File: src/rtl/dmem_ctrl_pkg.sv
// dmem_ctrl_pkg: shared size codes, FSM encodings and request payload type
// for the two-port data-memory access controller.
`default_nettype none

package dmem_ctrl_pkg;

  localparam logic [1:0] SIZE_BYTE = 2'b00;
  localparam logic [1:0] SIZE_HALF = 2'b01;
  localparam logic [1:0] SIZE_WORD = 2'b11;
  localparam logic [1:0] SIZE_RSVD = 2'b10;

  localparam logic [1:0] ST_IDLE   = 2'd0;
  localparam logic [1:0] ST_ACCESS = 2'd1;
  localparam logic [1:0] ST_RESP   = 2'd2;

  typedef struct packed {
    logic        we;
    logic [31:0] addr;
    logic [31:0] wdata;
    logic [1:0]  size;
    logic        sign;
  } dmem_req_t;

  function automatic dmem_req_t pack_req(input logic        we,
                                         input logic [31:0] addr,
                                         input logic [31:0] wdata,
                                         input logic [1:0]  size,
                                         input logic        sign);
    dmem_req_t r;
    r.we    = we;
    r.addr  = addr;
    r.wdata = wdata;
    r.size  = size;
    r.sign  = sign;
    return r;
  endfunction

endpackage

`default_nettype wire

File: src/rtl/dmem_access_ctrl_arbiter.sv
// dmem_port_arbiter: fixed priority to port 0 with a saturating starvation
// counter that forces a port-1 grant after STARVE_LIMIT consecutive port-0 wins.
`default_nettype none

module dmem_port_arbiter #(
  parameter int STARVE_LIMIT = 4,
  parameter int CNT_W        = 3
) (
  input  logic clk,
  input  logic rst_n,
  input  logic p0_req_i,
  input  logic p1_req_i,
  input  logic take_i,
  output logic grant_id_o
);

  localparam logic [CNT_W-1:0] LIMIT = CNT_W'(STARVE_LIMIT);

  logic [CNT_W-1:0] starve_cnt_q;
  logic [CNT_W-1:0] starve_cnt_d;
  logic             w_starved;

  assign w_starved = (starve_cnt_q == LIMIT);

  always_comb begin
    grant_id_o = 1'b0;
    if (p0_req_i && p1_req_i) begin
      grant_id_o = w_starved;
    end else if (p1_req_i) begin
      grant_id_o = 1'b1;
    end
  end

  // Counter only measures an unbroken run of port-1 waiting; any gap in p1_req resets it.
  always_comb begin
    starve_cnt_d = starve_cnt_q;
    if (!p1_req_i) begin
      starve_cnt_d = '0;
    end else if (take_i) begin
      if (grant_id_o) begin
        starve_cnt_d = '0;
      end else if (!w_starved) begin
        starve_cnt_d = starve_cnt_q + 1'b1;
      end
    end
  end

  always_ff @(posedge clk or negedge rst_n) begin
    if (!rst_n) begin
      starve_cnt_q <= '0;
    end else begin
      starve_cnt_q <= starve_cnt_d;
    end
  end

endmodule

`default_nettype wire

File: src/rtl/dmem_access_ctrl.sv
// dmem_access_ctrl: shares a single-ported dmem between the MEM stage (port 0)
// and the loader/debug port (port 1); IDLE -> ACCESS -> RESP per transaction.
`default_nettype none

module dmem_access_ctrl
  import dmem_ctrl_pkg::*;
#(
  parameter int STARVE_LIMIT = 4,
  parameter int CNT_W        = 3
) (
  input  logic        clk,
  input  logic        rst_n,

  input  logic        p0_req_i,
  input  logic        p0_we_i,
  input  logic [31:0] p0_addr_i,
  input  logic [31:0] p0_wdata_i,
  input  logic [1:0]  p0_size_i,
  input  logic        p0_sign_i,
  output logic        p0_ack_o,
  output logic [31:0] p0_rdata_o,
  output logic        p0_err_o,

  input  logic        p1_req_i,
  input  logic        p1_we_i,
  input  logic [31:0] p1_addr_i,
  input  logic [31:0] p1_wdata_i,
  input  logic [1:0]  p1_size_i,
  input  logic        p1_sign_i,
  output logic        p1_ack_o,
  output logic [31:0] p1_rdata_o,
  output logic        p1_err_o,

  output logic [31:0] mem_addr_o,
  output logic [31:0] mem_wdata_o,
  output logic        mem_we_o,
  output logic [1:0]  mem_dsize_o,
  output logic        mem_dsign_o,
  input  logic [31:0] mem_rdata_i,
  input  logic        mem_err_i
);

  logic [1:0]  state_q;
  logic [1:0]  state_d;
  dmem_req_t   req_q;
  logic        grant_q;
  logic [31:0] rdata_q;
  logic        err_q;

  logic        w_take;
  logic        w_grant;
  dmem_req_t   w_sel_req;
  logic        w_in_access;
  logic        w_in_resp;
  logic        w_rsvd;
  logic        w_acc_err;

  assign w_take      = (state_q == ST_IDLE) && (p0_req_i || p1_req_i);
  assign w_in_access = (state_q == ST_ACCESS);
  assign w_in_resp   = (state_q == ST_RESP);

  dmem_port_arbiter #(
    .STARVE_LIMIT (STARVE_LIMIT),
    .CNT_W        (CNT_W)
  ) u_arbiter (
    .clk        (clk),
    .rst_n      (rst_n),
    .p0_req_i   (p0_req_i),
    .p1_req_i   (p1_req_i),
    .take_i     (w_take),
    .grant_id_o (w_grant)
  );

  assign w_sel_req = w_grant
                   ? pack_req(p1_we_i, p1_addr_i, p1_wdata_i, p1_size_i, p1_sign_i)
                   : pack_req(p0_we_i, p0_addr_i, p0_wdata_i, p0_size_i, p0_sign_i);

  // The reserved size code is rejected here, so dmem never needs to understand it.
  assign w_rsvd    = (req_q.size == SIZE_RSVD);
  assign w_acc_err = mem_err_i || w_rsvd;

  always_comb begin
    state_d = state_q;
    case (state_q)
      ST_IDLE:   if (w_take) state_d = ST_ACCESS;
      ST_ACCESS: state_d = ST_RESP;
      ST_RESP:   state_d = ST_IDLE;
      default:   state_d = ST_IDLE;
    endcase
  end

  always_ff @(posedge clk or negedge rst_n) begin
    if (!rst_n) begin
      state_q <= ST_IDLE;
      req_q   <= '0;
      grant_q <= 1'b0;
      rdata_q <= '0;
      err_q   <= 1'b0;
    end else begin
      state_q <= state_d;
      if (w_take) begin
        req_q   <= w_sel_req;
        grant_q <= w_grant;
      end
      if (w_in_access) begin
        rdata_q <= w_acc_err ? 32'h0 : mem_rdata_i;
        err_q   <= w_acc_err;
      end
    end
  end

  // Address/data/size stay on the last latched request between accesses to avoid idle toggling.
  assign mem_addr_o  = req_q.addr;
  assign mem_wdata_o = req_q.wdata;
  assign mem_dsize_o = req_q.size;
  assign mem_dsign_o = req_q.sign;
  assign mem_we_o    = w_in_access && req_q.we && !mem_err_i && !w_rsvd;

  assign p0_ack_o   = w_in_resp && !grant_q;
  assign p0_rdata_o = p0_ack_o ? rdata_q : 32'h0;
  assign p0_err_o   = p0_ack_o && err_q;

  assign p1_ack_o   = w_in_resp && grant_q;
  assign p1_rdata_o = p1_ack_o ? rdata_q : 32'h0;
  assign p1_err_o   = p1_ack_o && err_q;

endmodule

`default_nettype wire

File: config.mk
export PLATFORM = asap7
export DESIGN_NAME = dmem_access_ctrl
export DESIGN_NICKNAME = d
export VERILOG_FILES = /design/src/rtl/dmem_ctrl_pkg.sv /design/src/rtl/dmem_access_ctrl_arbiter.sv /design/src/rtl/dmem_access_ctrl.sv
export SDC_FILE = /design/constraint.sdc
export NUM_CORES = 1
export LEC_CHECK = 0
export BUFFER_PORTS_ARGS = -buffer_cell BUFx2_ASAP7_75t_R
export CAP_MARGIN = 20
export CORE_ASPECT_RATIO = 1.5
export CORE_MARGIN = 1
export CORE_UTILIZATION = 55
export CORNER = BC
export CTS_CLUSTER_SIZE = 40
export DETAILED_ROUTE_END_ITERATION = 12
export PLACE_DENSITY = 0.91
export RECOVER_POWER = 50
export SYNTH_ARGS = -nofsm -noshare
export SYNTH_HDL_FRONTEND = slang
export SYNTH_SLANG_ARGS = --single-unit
File: constraint.sdc
# times in ps, capacitances in fF
create_clock -name clk -period 460 [get_ports clk]
set_clock_uncertainty 5 [all_clocks]
set_input_delay 92 -clock clk [delete_from_list [all_inputs] [get_ports clk]]
set_output_delay 92 -clock clk [all_outputs]
set_load 0.5 [all_outputs]
== Word level (Yosys, flattened, before mapping) ==
Index checks and enable logic that the tools add are counted.

* Add/sub/neg operators: 1
* Equal/unequal tests: 7
* Multiplexer cells: 12
* Reductions and logical operators: 16

{| class="wikitable"
|+ Operators with widths
! kind !! count
|-
| 32-bit two-way mux || 3
|-
| 68-bit two-way mux || 1
|-
| 3-bit two-way mux || 4
|-
| 1-bit logical AND || 9
|-
| 2-bit equality test, second input constant || 2
|-
| 2-bit by 1-bit != test with 1-bit output, second input constant || 2
|-
| 2-bit one-hot mux with 2 select lines || 1
|-
| 3-bit by 1-bit adder with 3-bit output, second input constant || 1
|-
| 3-bit equality test, second input constant || 1
|-
| 1-bit zero test || 3
|-
| 3-bit != test, second input constant || 1
|-
| 2-bit by 1-bit equality test with 1-bit output, second input constant || 1
|-
| 2-bit zero test || 1
|-
| 1-bit logical OR || 2
|-
| 1-bit two-way mux || 2
|-
| 2-bit two-way mux || 1
|-
| 2-bit AND reduction || 1
|}

* Flip-flop bits (word level): 107
* Bits of input ports: 173
* Output and inout bits: 136
* Word-level logic and storage cells: 46

== Longest topological paths before layout ==
Gate-level depths: netlist of the first run.

* Word-level depth: 5
* Mapped depth: 7
* Gate-level depth less buffers: 5

== Modules after synthesis ==
From an unflattened synthesis of the first run, not the netlist that was laid out.

* Cell total of the unflattened synthesis: 770
* Area, all modules: 95.018 um2

{| class="wikitable"
|+ By module, submodules not included
! module !! instances !! cells an instance !! area each (um2) !! sequential area each (um2)
|-
| dmem_access_ctrl || 1 || 743 || 91.635 || 39.424
|-
| dmem_port_arbiter || 1 || 27 || 3.383 || 1.137
|}

== Worst setup path after synthesis of the first run ==
No wires, ideal clock.

* Path kind: input to output
* Start point: input mem_err_i
* End point: output mem_we_o
* Data arrival time: 154.2 ps
* Required time: 363.0 ps
* Path slack: 208.8 ps
* Stages on the path: 3
* Path buffers: 1
* Path through: AOI211x1 BUFx2 AND2x2

* Cells in the longest elaborated chain, start to end: 3

{| class="wikitable"
|+ Ends and longest elaborated chain
! what !! RTL line !! RTL
|-
| from (decl) || dmem_access_ctrl.sv:40 || <nowiki>input logic mem_err_i</nowiki>
|-
| 1-bit zero test || dmem_access_ctrl.sv:117 || <nowiki>assign mem_we_o = w_in_access && req_q.we && !mem_err_i && !w_rsvd;</nowiki>
|-
| 1-bit logical AND (2 in series) || dmem_access_ctrl.sv:117 ||
|-
| to (decl) || dmem_access_ctrl.sv:36 || <nowiki>output logic mem_we_o,</nowiki>
|}

No other way between the ends.

== Worst setup path after layout of the first run ==
* Start point: register state_q[0]
* End point: output mem_we_o

* Cells in the longest elaborated chain, start to end: 4

{| class="wikitable"
|+ Ends and longest elaborated chain
! what !! RTL line !! RTL
|-
| from (decl) || dmem_access_ctrl.sv:43 || <nowiki>logic [1:0] state_q;</nowiki>
|-
| from (signal assigned) || dmem_access_ctrl.sv:100 || <nowiki>state_q <= state_d;</nowiki>
|-
| 2-bit by 1-bit equality test with 1-bit output || dmem_access_ctrl.sv:59 || <nowiki>assign w_in_access = (state_q == ST_ACCESS);</nowiki>
|-
| 1-bit logical AND (3 in series) || dmem_access_ctrl.sv:117 ||
|}

No other way between the ends.

==> summary.md, run 1 <==
| Metric | Value |
|---|---|
| Slew Viols, Final | `70` |
| Setup CP Type | `flop to primary output` |
| Tmin final | `366.2 ps` |
| Hold Path Class | `flop to flop` |
| Vias/cell | `about 6.6` |
| Hold Startpoint | `mem_addr_o[13]` |
| Core ar. | `between 150 and 200 sq um` |
| RSZ-0062 raised after global routing | `no` |
| Switching Share | `0.4096` |
| Violated checks | `max-capacitance violations, max-slew violations` |
| H-tree depth reported by CTS | `3` |
| First-pass DRT Iterations | `4` |
| M3 wire len | `between 1 and 1.5 mm` |
| Final setup vio count | `0` |
| Routed wire per std cell | `2.004 microns` |
| Status | `finished, violations left` |
| First-pass GRT wire length | `between 3 and 4 mm` |
| Most frequent cells in the layout | `BUFx2, INVx1, NOR2x1` |
| Worst EP required | `~360 ps` |
| Max-cap check violation count | `1` |
| All-Layer GR Usage | `0.1176` |
| CP endpoint kind | `primary output` |
| Routed wl M4 | `approximately 330 microns` |
| Share of cells above drive strength 1 | `0.3254` |
| Ports | `309` |
| Worst-Margin Slew | `roughly 390 ps` |
| Starting density of the core | `0.5644` |
| Leading area contributor after synthesis | `DFFASRHQNx1` |
| Total Wirelength | `roughly 2.3 mm` |
| FF-to-FF Start | `state_q[1]` |
| Clock power share | `0.117` |
| Register area share after synthesis | `0.4177` |
| Starting DRC count in detailed routing | `217` |
| P per Cell Area | `around 14,000 nW/um^2` |
| CP peak stage delay | `50 ps` |
| CTS Buffer Depth | `2` |
| Hold-fix buffers at CTS | `0` |
| Top post-synthesis cells by area | `DFFASRHQNx1, AOI221x1, NOR2x1` |
| Nets | `1,222` |
| Post-synth cell types | `25` |
| DRT antenna net count | `0` |
| Vias | `between 7,000 and 8,000` |
| Setup TNS | `0 ps` |
| Critical Path AT | `around 270 ps` |
| # rows | `slightly below 60` |
| Most common cell after layout, fill and taps aside | `BUFx2` |
| Static Leakage | `between 40 and 50 nW` |
| DPL Wire Length | `1.749 mm` |
| Clk sinks | `roughly 110` |
| Root Buffer | `BUFx4` |
| Tcrit/Tclk final | `0.7962` |
| Vias in the first global route | `7,187` |
| Syn. warnings | `1` |
| Worst-skew pair later-pin latency | `between 40 and 50 ps` |
| Combinational Power Share | `0.458` |
| Post-synth top flop | `DFFASRHQNx1` |
| Top-area cell type share of the netlist area | `0.4177` |
| Crit-path cells | `INVx1, NAND2x1, BUFx2, AOI211x1, BUFx2, AND2x2, BUFx2` |
| Resize count post-CTS | `0` |
| CTS buffer count | `9` |
| P_int | `~1 mW` |
| Buffer count from post-CTS setup fixing | `0` |
| CP startpoint | `state_q[0]` |
| Crit path max fanout | `35` |
| Relative slew slack | `-0.2044` |
| Fmax | `2.731 GHz` |
| Worst hold slack | `40.78 ps` |
| DRC | `0` |
| Ant. Diodes | `0` |
| Largest net degree at the start of global routing | `93` |
| Seq pwr share | `0.425` |
| Die area | `between 200 and 250 sq um` |
| Die height | `18.27 microns` |
| Crit path launch type | `flop` |
| Wire length on M2 | `708 microns` |
| Sw power | `between 700 and 800 uW` |
| FF+latch count, synth | `between 100 and 150` |
| Maximum vdd ir drop | `5.999 mV` |
| Clock slew at reported path FFs | `between 20 and 30 ps` |
| # port buffers | `308` |
| RD Place Congestion | `around 0.56` |
| Area delta synth->final | `25.01%` |
| Hold Vio Cnt, Final | `0` |
| Worst path slowest cell | `DFFASRHQNx1` |
| Total congestion overflow | `0` |
| Post-Syn Instances | `738` |
| Post-synthesis cell area | `97.10 sq um` |
| Die extent in x | `around 13 microns` |
| CTS tree | `built` |
| Post-synth ARST share | `1.000` |
| Avg Cell Area, Syn | `around 0.13 sq um` |
| Most frequent CP cell | `BUFx2` |
[sequential cells by signal, indices dropped and copies added, names as in the netlist]
register	flops
err_q	1
grant_q	1
mem_addr_o	32
mem_dsign_o	1
mem_dsize_o	2
mem_wdata_o	32
rdata_q	32
req_q	1
state_q	2
u_arbiter.starve_cnt_q	3
[Yosys cell counts, types with 2 or more instances]
cell type,n
INVx1,175
NOR2x1,136
BUFx2,118
DFFASRHQNx1,107
AND4x1,69
AOI221x1,68
AO22x1,32
BUFx3,6
NAND2x1,4
AND3x1,3
OA21x2,3
AOI21x1,2
OAI21x1,2
OR3x1,2
[cell type report]
type | instances | area, sq um
Fill cell | 842 | 50.65
Sequential cell | 107 | 40.56
Multi-Input combinational cell | 329 | 39.54
Timing Repair Buffer | 319 | 23.52
Inverter | 176 | 7.698
Tie cell | 107 | 4.680
Tap cell | 118 | 3.441
Clock buffer | 11 | 1.225
Clock inverter | 5 | 0.7290
[metal layers]
layer  global-route usage  share of wire  vias up
M1                      -              -     2856
M2                 0.2461           0.30     4014
M3                 0.2259           0.47      630
M4                0.04837           0.14      180
M5                0.06239          0.083        2
M6                      0              0        0
M7                      0              0        -
[critical path: cells and delay by family (launching register included)]
family | cells | cell delay [ps]
buf+inv | 4 | 107
flops | 1 | 50
simple gates | 2 | 31
compound gates | 1 | 19
[power by group through the flow]
stage | clock [mW] | combinational, mW | sequential, mW
after floorplan | 0 | 0.663 | 0.718
after global placement | 0 | 0.763 | 0.737
after detailed placement | 0 | 0.778 | 0.737
after CTS | 0.202 | 0.778 | 0.729
after global routing | 0.212 | 0.825 | 0.739
final | 0.201 | 0.788 | 0.730
[metrics by stage]
stage | cells | util | setup WS [ps] | instance area (sq um) | total power, mW
4_1_cts | 1172 | 0.7064 | 119.1 | 121.5 | 1.708
2_1_floorplan | 844 | - | 208.8 | 101.7 | 1.381
3_3_place_gp | 1156 | 0.6951 | 174.2 | 119.6 | 1.500
5_1_grt | 1172 | 0.7056 | 84.20 | 121.4 | 1.776
3_5_place_dp | 1156 | 0.6951 | 167.8 | 119.6 | 1.514
6_report | 1172 | 0.7056 | 93.77 | 121.4 | 1.720
[path summary, 6_finish.rpt]
kind / end / slack [ps] / cells past startpoint
min in group asynchronous: mem_addr_o[0] / 55 / 1
worst min register to register: mem_addr_o[13] / 41 / 1
max in group asynchronous: rdata_q[25] / 255 / 2
worst min-delay path: mem_addr_o[13] / 41 / 1
worst max register to register: mem_addr_o[20] / 130 / 5
worst max-delay path: mem_we_o / 94 / 7
[cell families after synthesis]
group                  count (synthesis)  synth area share
buffers and inverters                301            0.1746
other                                  1         0.0004505
AOI/OAI and AO/OA                    111            0.1992
DFF                                  107            0.4177
and+or+nand+nor                      218            0.2080
Power figures use the tool's default switching activity.
==> run 2, diff against run 1 <==
--- a/config.mk
+++ b/config.mk
@@ -5,15 +5,16 @@
 export SDC_FILE = /design/constraint.sdc
 export NUM_CORES = 1
 export LEC_CHECK = 0
+export ABC_AREA = 1
 export BUFFER_PORTS_ARGS = -buffer_cell BUFx2_ASAP7_75t_R
 export CAP_MARGIN = 20
 export CORE_ASPECT_RATIO = 1.5
 export CORE_MARGIN = 1
-export CORE_UTILIZATION = 55
+export CORE_UTILIZATION = 46
 export CORNER = BC
 export CTS_CLUSTER_SIZE = 40
 export DETAILED_ROUTE_END_ITERATION = 12
-export PLACE_DENSITY = 0.91
+export PLACE_DENSITY = 0.81
 export RECOVER_POWER = 50
 export SYNTH_ARGS = -nofsm -noshare
 export SYNTH_HDL_FRONTEND = slang
==> constraint.sdc (replaced) <==
# times in ps, capacitances in fF
create_clock -name clk -period 300 [get_ports clk]
set_clock_uncertainty 5 [all_clocks]
set_input_delay 60 -clock clk [delete_from_list [all_inputs] [get_ports clk]]
set_output_delay 60 -clock clk [all_outputs]
set_load 0.5 [all_outputs]
==> run 2 against run 1 <==
The run now ends clean. Synthesized area is 2.8% higher. First-iteration DRC count is 60% lower. Via count is 4.6% lower. Non-clock buffer count is 6 higher. Die area is 20% higher. Clock-buffer cell count is 2 lower. Clock power is 55% higher. Final cell count is 1.5% higher. Critical path depth is 1 lower. Cell area is 3.9% higher. Global-route usage is 1.3 points lower. Synthesized cell count is 1.6% lower.
==> summary.md, run 2 <==
| Metric | Value |
|---|---|
| Status | `complete, no violations` |
| Slew Viols, Final | `0 (-100%)` |
| Root Buffer | `BUFx4` |
| Switching Share | `0.4196 (+0.01000)` |
| Ports | `309 (unchanged)` |
| Die height | `20.04 microns (+9.7%)` |
| P per Cell Area | `22,090 nW/um^2 (+56%)` |
| Vias | `7,326 (-4.6%)` |
| Routed wl M4 | `260 microns (-22%)` |
| Ant. Diodes | `0 (unchanged)` |
| H-tree depth reported by CTS | `3 (unchanged)` |
| CP endpoint kind | `primary output` |
| First-pass GRT wire length | `3.731 mm (+2.6%)` |
| Sw power | `1.169 mW (+66%)` |
| Starting DRC count in detailed routing | `86 (-60%)` |
| R2R setup slack | `56 ps (-74 ps)` |
| CTS tree | `built` |
| Worst hold slack | `9.190 ps (-31.59 ps)` |
| Vias in the first global route | `7,274 (+1.2%)` |
| Area delta synth->final | `26.29%` |
| Crit path launch type | `flop` |
| Relative slew slack | `0.4059 (+0.6103)` |
| Worst-Margin Slew | `190.1 ps (-195.3 ps)` |
| All-Layer GR Usage | `0.1049 (-0.01276)` |
| Post-synth ARST share | `1.000 (unchanged)` |
| Total Wirelength | `2.371 mm (+0.94%)` |
| Hold Path Class | `primary input to asynchronous set/reset pin` |
| Crit path depth | `6 (-1)` |
| Maximum vdd ir drop | `7.725 mV (+29%)` |
| Post-Syn Instances | `726 (-1.6%)` |
| DRC | `0 (unchanged)` |
| CP peak stage delay | `49 ps (about the same)` |
| Count leader, synth | `AOI21x1` |
| Largest net degree at the start of global routing | `71 (-24%)` |
| CP startpoint | `state_q[1]` |
| Top-area cell type share of the netlist area | `0.4063 (-0.01147)` |
| Worst EP required | `235 ps (-128 ps)` |
| Synth cell count leaders | `AOI21x1, DFFASRHQNx1, INVx1` |
| Clock power share | `0.112 (-0.005)` |
| Die area | `281.2 sq um (+20%)` |
| Nets | `1,225 (+0.25%)` |
| WP buf/inv | `3 (-1)` |
| Final setup vio count | `0 (unchanged)` |
| CTS Buffer Depth | `2 (unchanged)` |
| Worst Reg-to-Reg Cells | `6 (+1)` |
| Core ar. | `213.6 sq um (+24%)` |
| Top delay family on crit path | `buffers and inverters` |
| Hold Vio Cnt, Final | `0 (unchanged)` |
| Post-synth cell types | `24 (-4.0%)` |
| Seq pwr share | `0.356 (-0.069)` |
| M3 wire len | `1.128 mm (+1.5%)` |
| Tcrit/Tclk final | `0.9239` |
| Avg Cell Area, Syn | `0.1375 sq um (+4.5%)` |
| CP Capture Point | `mem_we_o` |
| CTS buffer count | `9 (unchanged)` |
| Crit-path cells | `INVx1, NOR2x1, INVx3, NOR2x1, AND2x2, BUFx2` |
| Worst path slowest cell | `DFFASRHQNx1` |
| Syn. warnings | `1 (unchanged)` |
| # port buffers | `308 (unchanged)` |
| Combinational Power Share | `0.532 (+0.074)` |
| DPL Wire Length | `1.832 mm (+4.7%)` |
| Leading area contributor after synthesis | `DFFASRHQNx1` |
| FF-to-FF Start | `state_q[0]` |
| Vias/cell | `6.161 (-6.0%)` |
| Most common cell after layout, fill and taps aside | `BUFx2` |
| Most frequent CP cell | `NOR2x1` |
| Starting density of the core | `0.4674 (-0.09703)` |
| # rows | `66 (+12%)` |
| Fmax | `about 3.6 GHz` |
| Routed wire per std cell | `1.994 microns (-0.51%)` |
| First-pass DRT Iterations | `3 (-1)` |
| Most frequent cells in the layout | `BUFx2, AOI21x1, DFFASRHQNx1, TIEHIx1, INVx1` |
| Share of cells above drive strength 1 | `0.3917 (+0.06625)` |
| Clk sinks | `107 (unchanged)` |
| RD Place Congestion | `0.5716 (+1.5%)` |
| Final design utilization | `0.5902 (-0.1154)` |
| Setup TNS | `0 ps (unchanged)` |
| RSZ-0062 raised after global routing | `no` |
| Clock slew at reported path FFs | `25 ps (-2 ps)` |
| Critical R2R Capture | `mem_wdata_o[16]` |
| Top layer in use | `M6` |
| Die extent in x | `14.03 microns (+9.2%)` |
| FF+latch count, synth | `107 (unchanged)` |
| Total congestion overflow | `0 (unchanged)` |
| Setup CP Type | `flop to primary output` |
| Crit path max fanout | `34 (-2.9%)` |
| Critical Path AT | `212 ps (-57 ps)` |
| Post-synthesis cell area | `99.84 sq um (+2.8%)` |
| Register area share after synthesis | `0.4063 (-0.01147)` |
| Worst-skew pair later-pin latency | `52 ps (+3 ps)` |
| Tmin final | `277.2 ps` |
| DRT antenna net count | `0 (unchanged)` |
| Max-cap check violation count | `0 (-1)` |
| Static Leakage | `58.63 nW (+19%)` |
| Wire length on M2 | `752 microns (+6.2%)` |
| Top post-synthesis cells by area | `DFFASRHQNx1, AOI21x1, NAND3x1` |
| P_int | `1.617 mW (+59%)` |
| Post-synth top flop | `DFFASRHQNx1` |
==> run 2: cell types whose count changed in the layout (fill, tap and decap cells not counted), sizes merged, moves of 2 or more <==
cell / delta
AND2: +66
AOI21: +137
AND4: -69
NOR2: -64
NAND3: +68
AOI221: -68
OA21: -3
BUF: +4
CKINVDC: +3
INV: -69
AO21: +2
==> run 2: worst min path at each step <==
stage	to	slack [ps]	cells past startpoint	startpoint
detailed placement	err_q	36	1	err_q
global placement	err_q	35	1	err_q
floorplan	err_q	33	1	err_q
finish	rdata_q[3]	9	2	rst_n
CTS	rdata_q[3]	8	2	rst_n
global route	rdata_q[3]	6	2	rst_n
==> run 2: power groups by stage <==
stage / clock network [mW] / registers, mW / logic [mW]
after floorplan: 0 / 1.00 / 1.28
after global placement: 0 / 1.01 / 1.47
after detailed placement: 0 / 1.01 / 1.48
after CTS: 0.316 / 0.993 / 1.49
after global routing: 0.328 / 1.01 / 1.57
final: 0.312 / 0.992 / 1.48
==> run 2: area by class of cell <==
type                       count  area (sq um)
clock inverter                 7         1.662
inverter                     108         4.797
fill                        1167         87.54
tap                          132         3.849
sequential                   107         40.56
tie                          107         4.680
multi-input combinational    394         45.08
clock buffer                   9        0.9185
timing repair buffer         325         24.54
==> run 2: metal layers <==
metal | vias up | track usage
M7 | - | 0
M6 | 0 | 0
M5 | 2 | 0.06090
M4 | 192 | 0.03625
M3 | 528 | 0.2065
M2 | 3824 | 0.2134
M1 | 2780 | -
==> run 2: worst register-to-register path: cells and delay by family (launching register included) <==
family	cells	stage delay [ps]
AO/OA/AOI/OAI	1	13
flip-flops	1	54
AND/OR/NAND/NOR	3	104
buffers and inverters	2	54
==> run 2: repair_timing <==
action | 4_1_cts | 5_1_grt
setup buffers | 0 | 0
endpoints found under the hold margin | 7 | 0
gates resized for setup | 0 | 1
endpoints found under the setup margin | 0 | 1
hold buffers | 1 | 0
==> run 2: cells by family after synthesis <==
logic type / count (synthesis) / share of synthesized area
buffers and inverters: 224 / 0.1412
and+or+nand+nor: 216 / 0.2395
AOI/OAI and AO/OA: 176 / 0.2094
DFF: 107 / 0.4063
xor gates and xnor gates: 2 / 0.003213
other: 1 / 0.0004381
==> run 2: per-stage QoR <==
stage	total power, mW	worst slack [ps]	instances	instance area, sq um
global placement	2.481	42.82	1172	123.6
floorplan	2.285	96.25	832	104.5
CTS	2.801	10.90	1189	126.2
finish	2.786	22.83	1189	126.1
detailed placement	2.496	43.21	1172	123.6
global route	2.905	9.674	1189	126.1
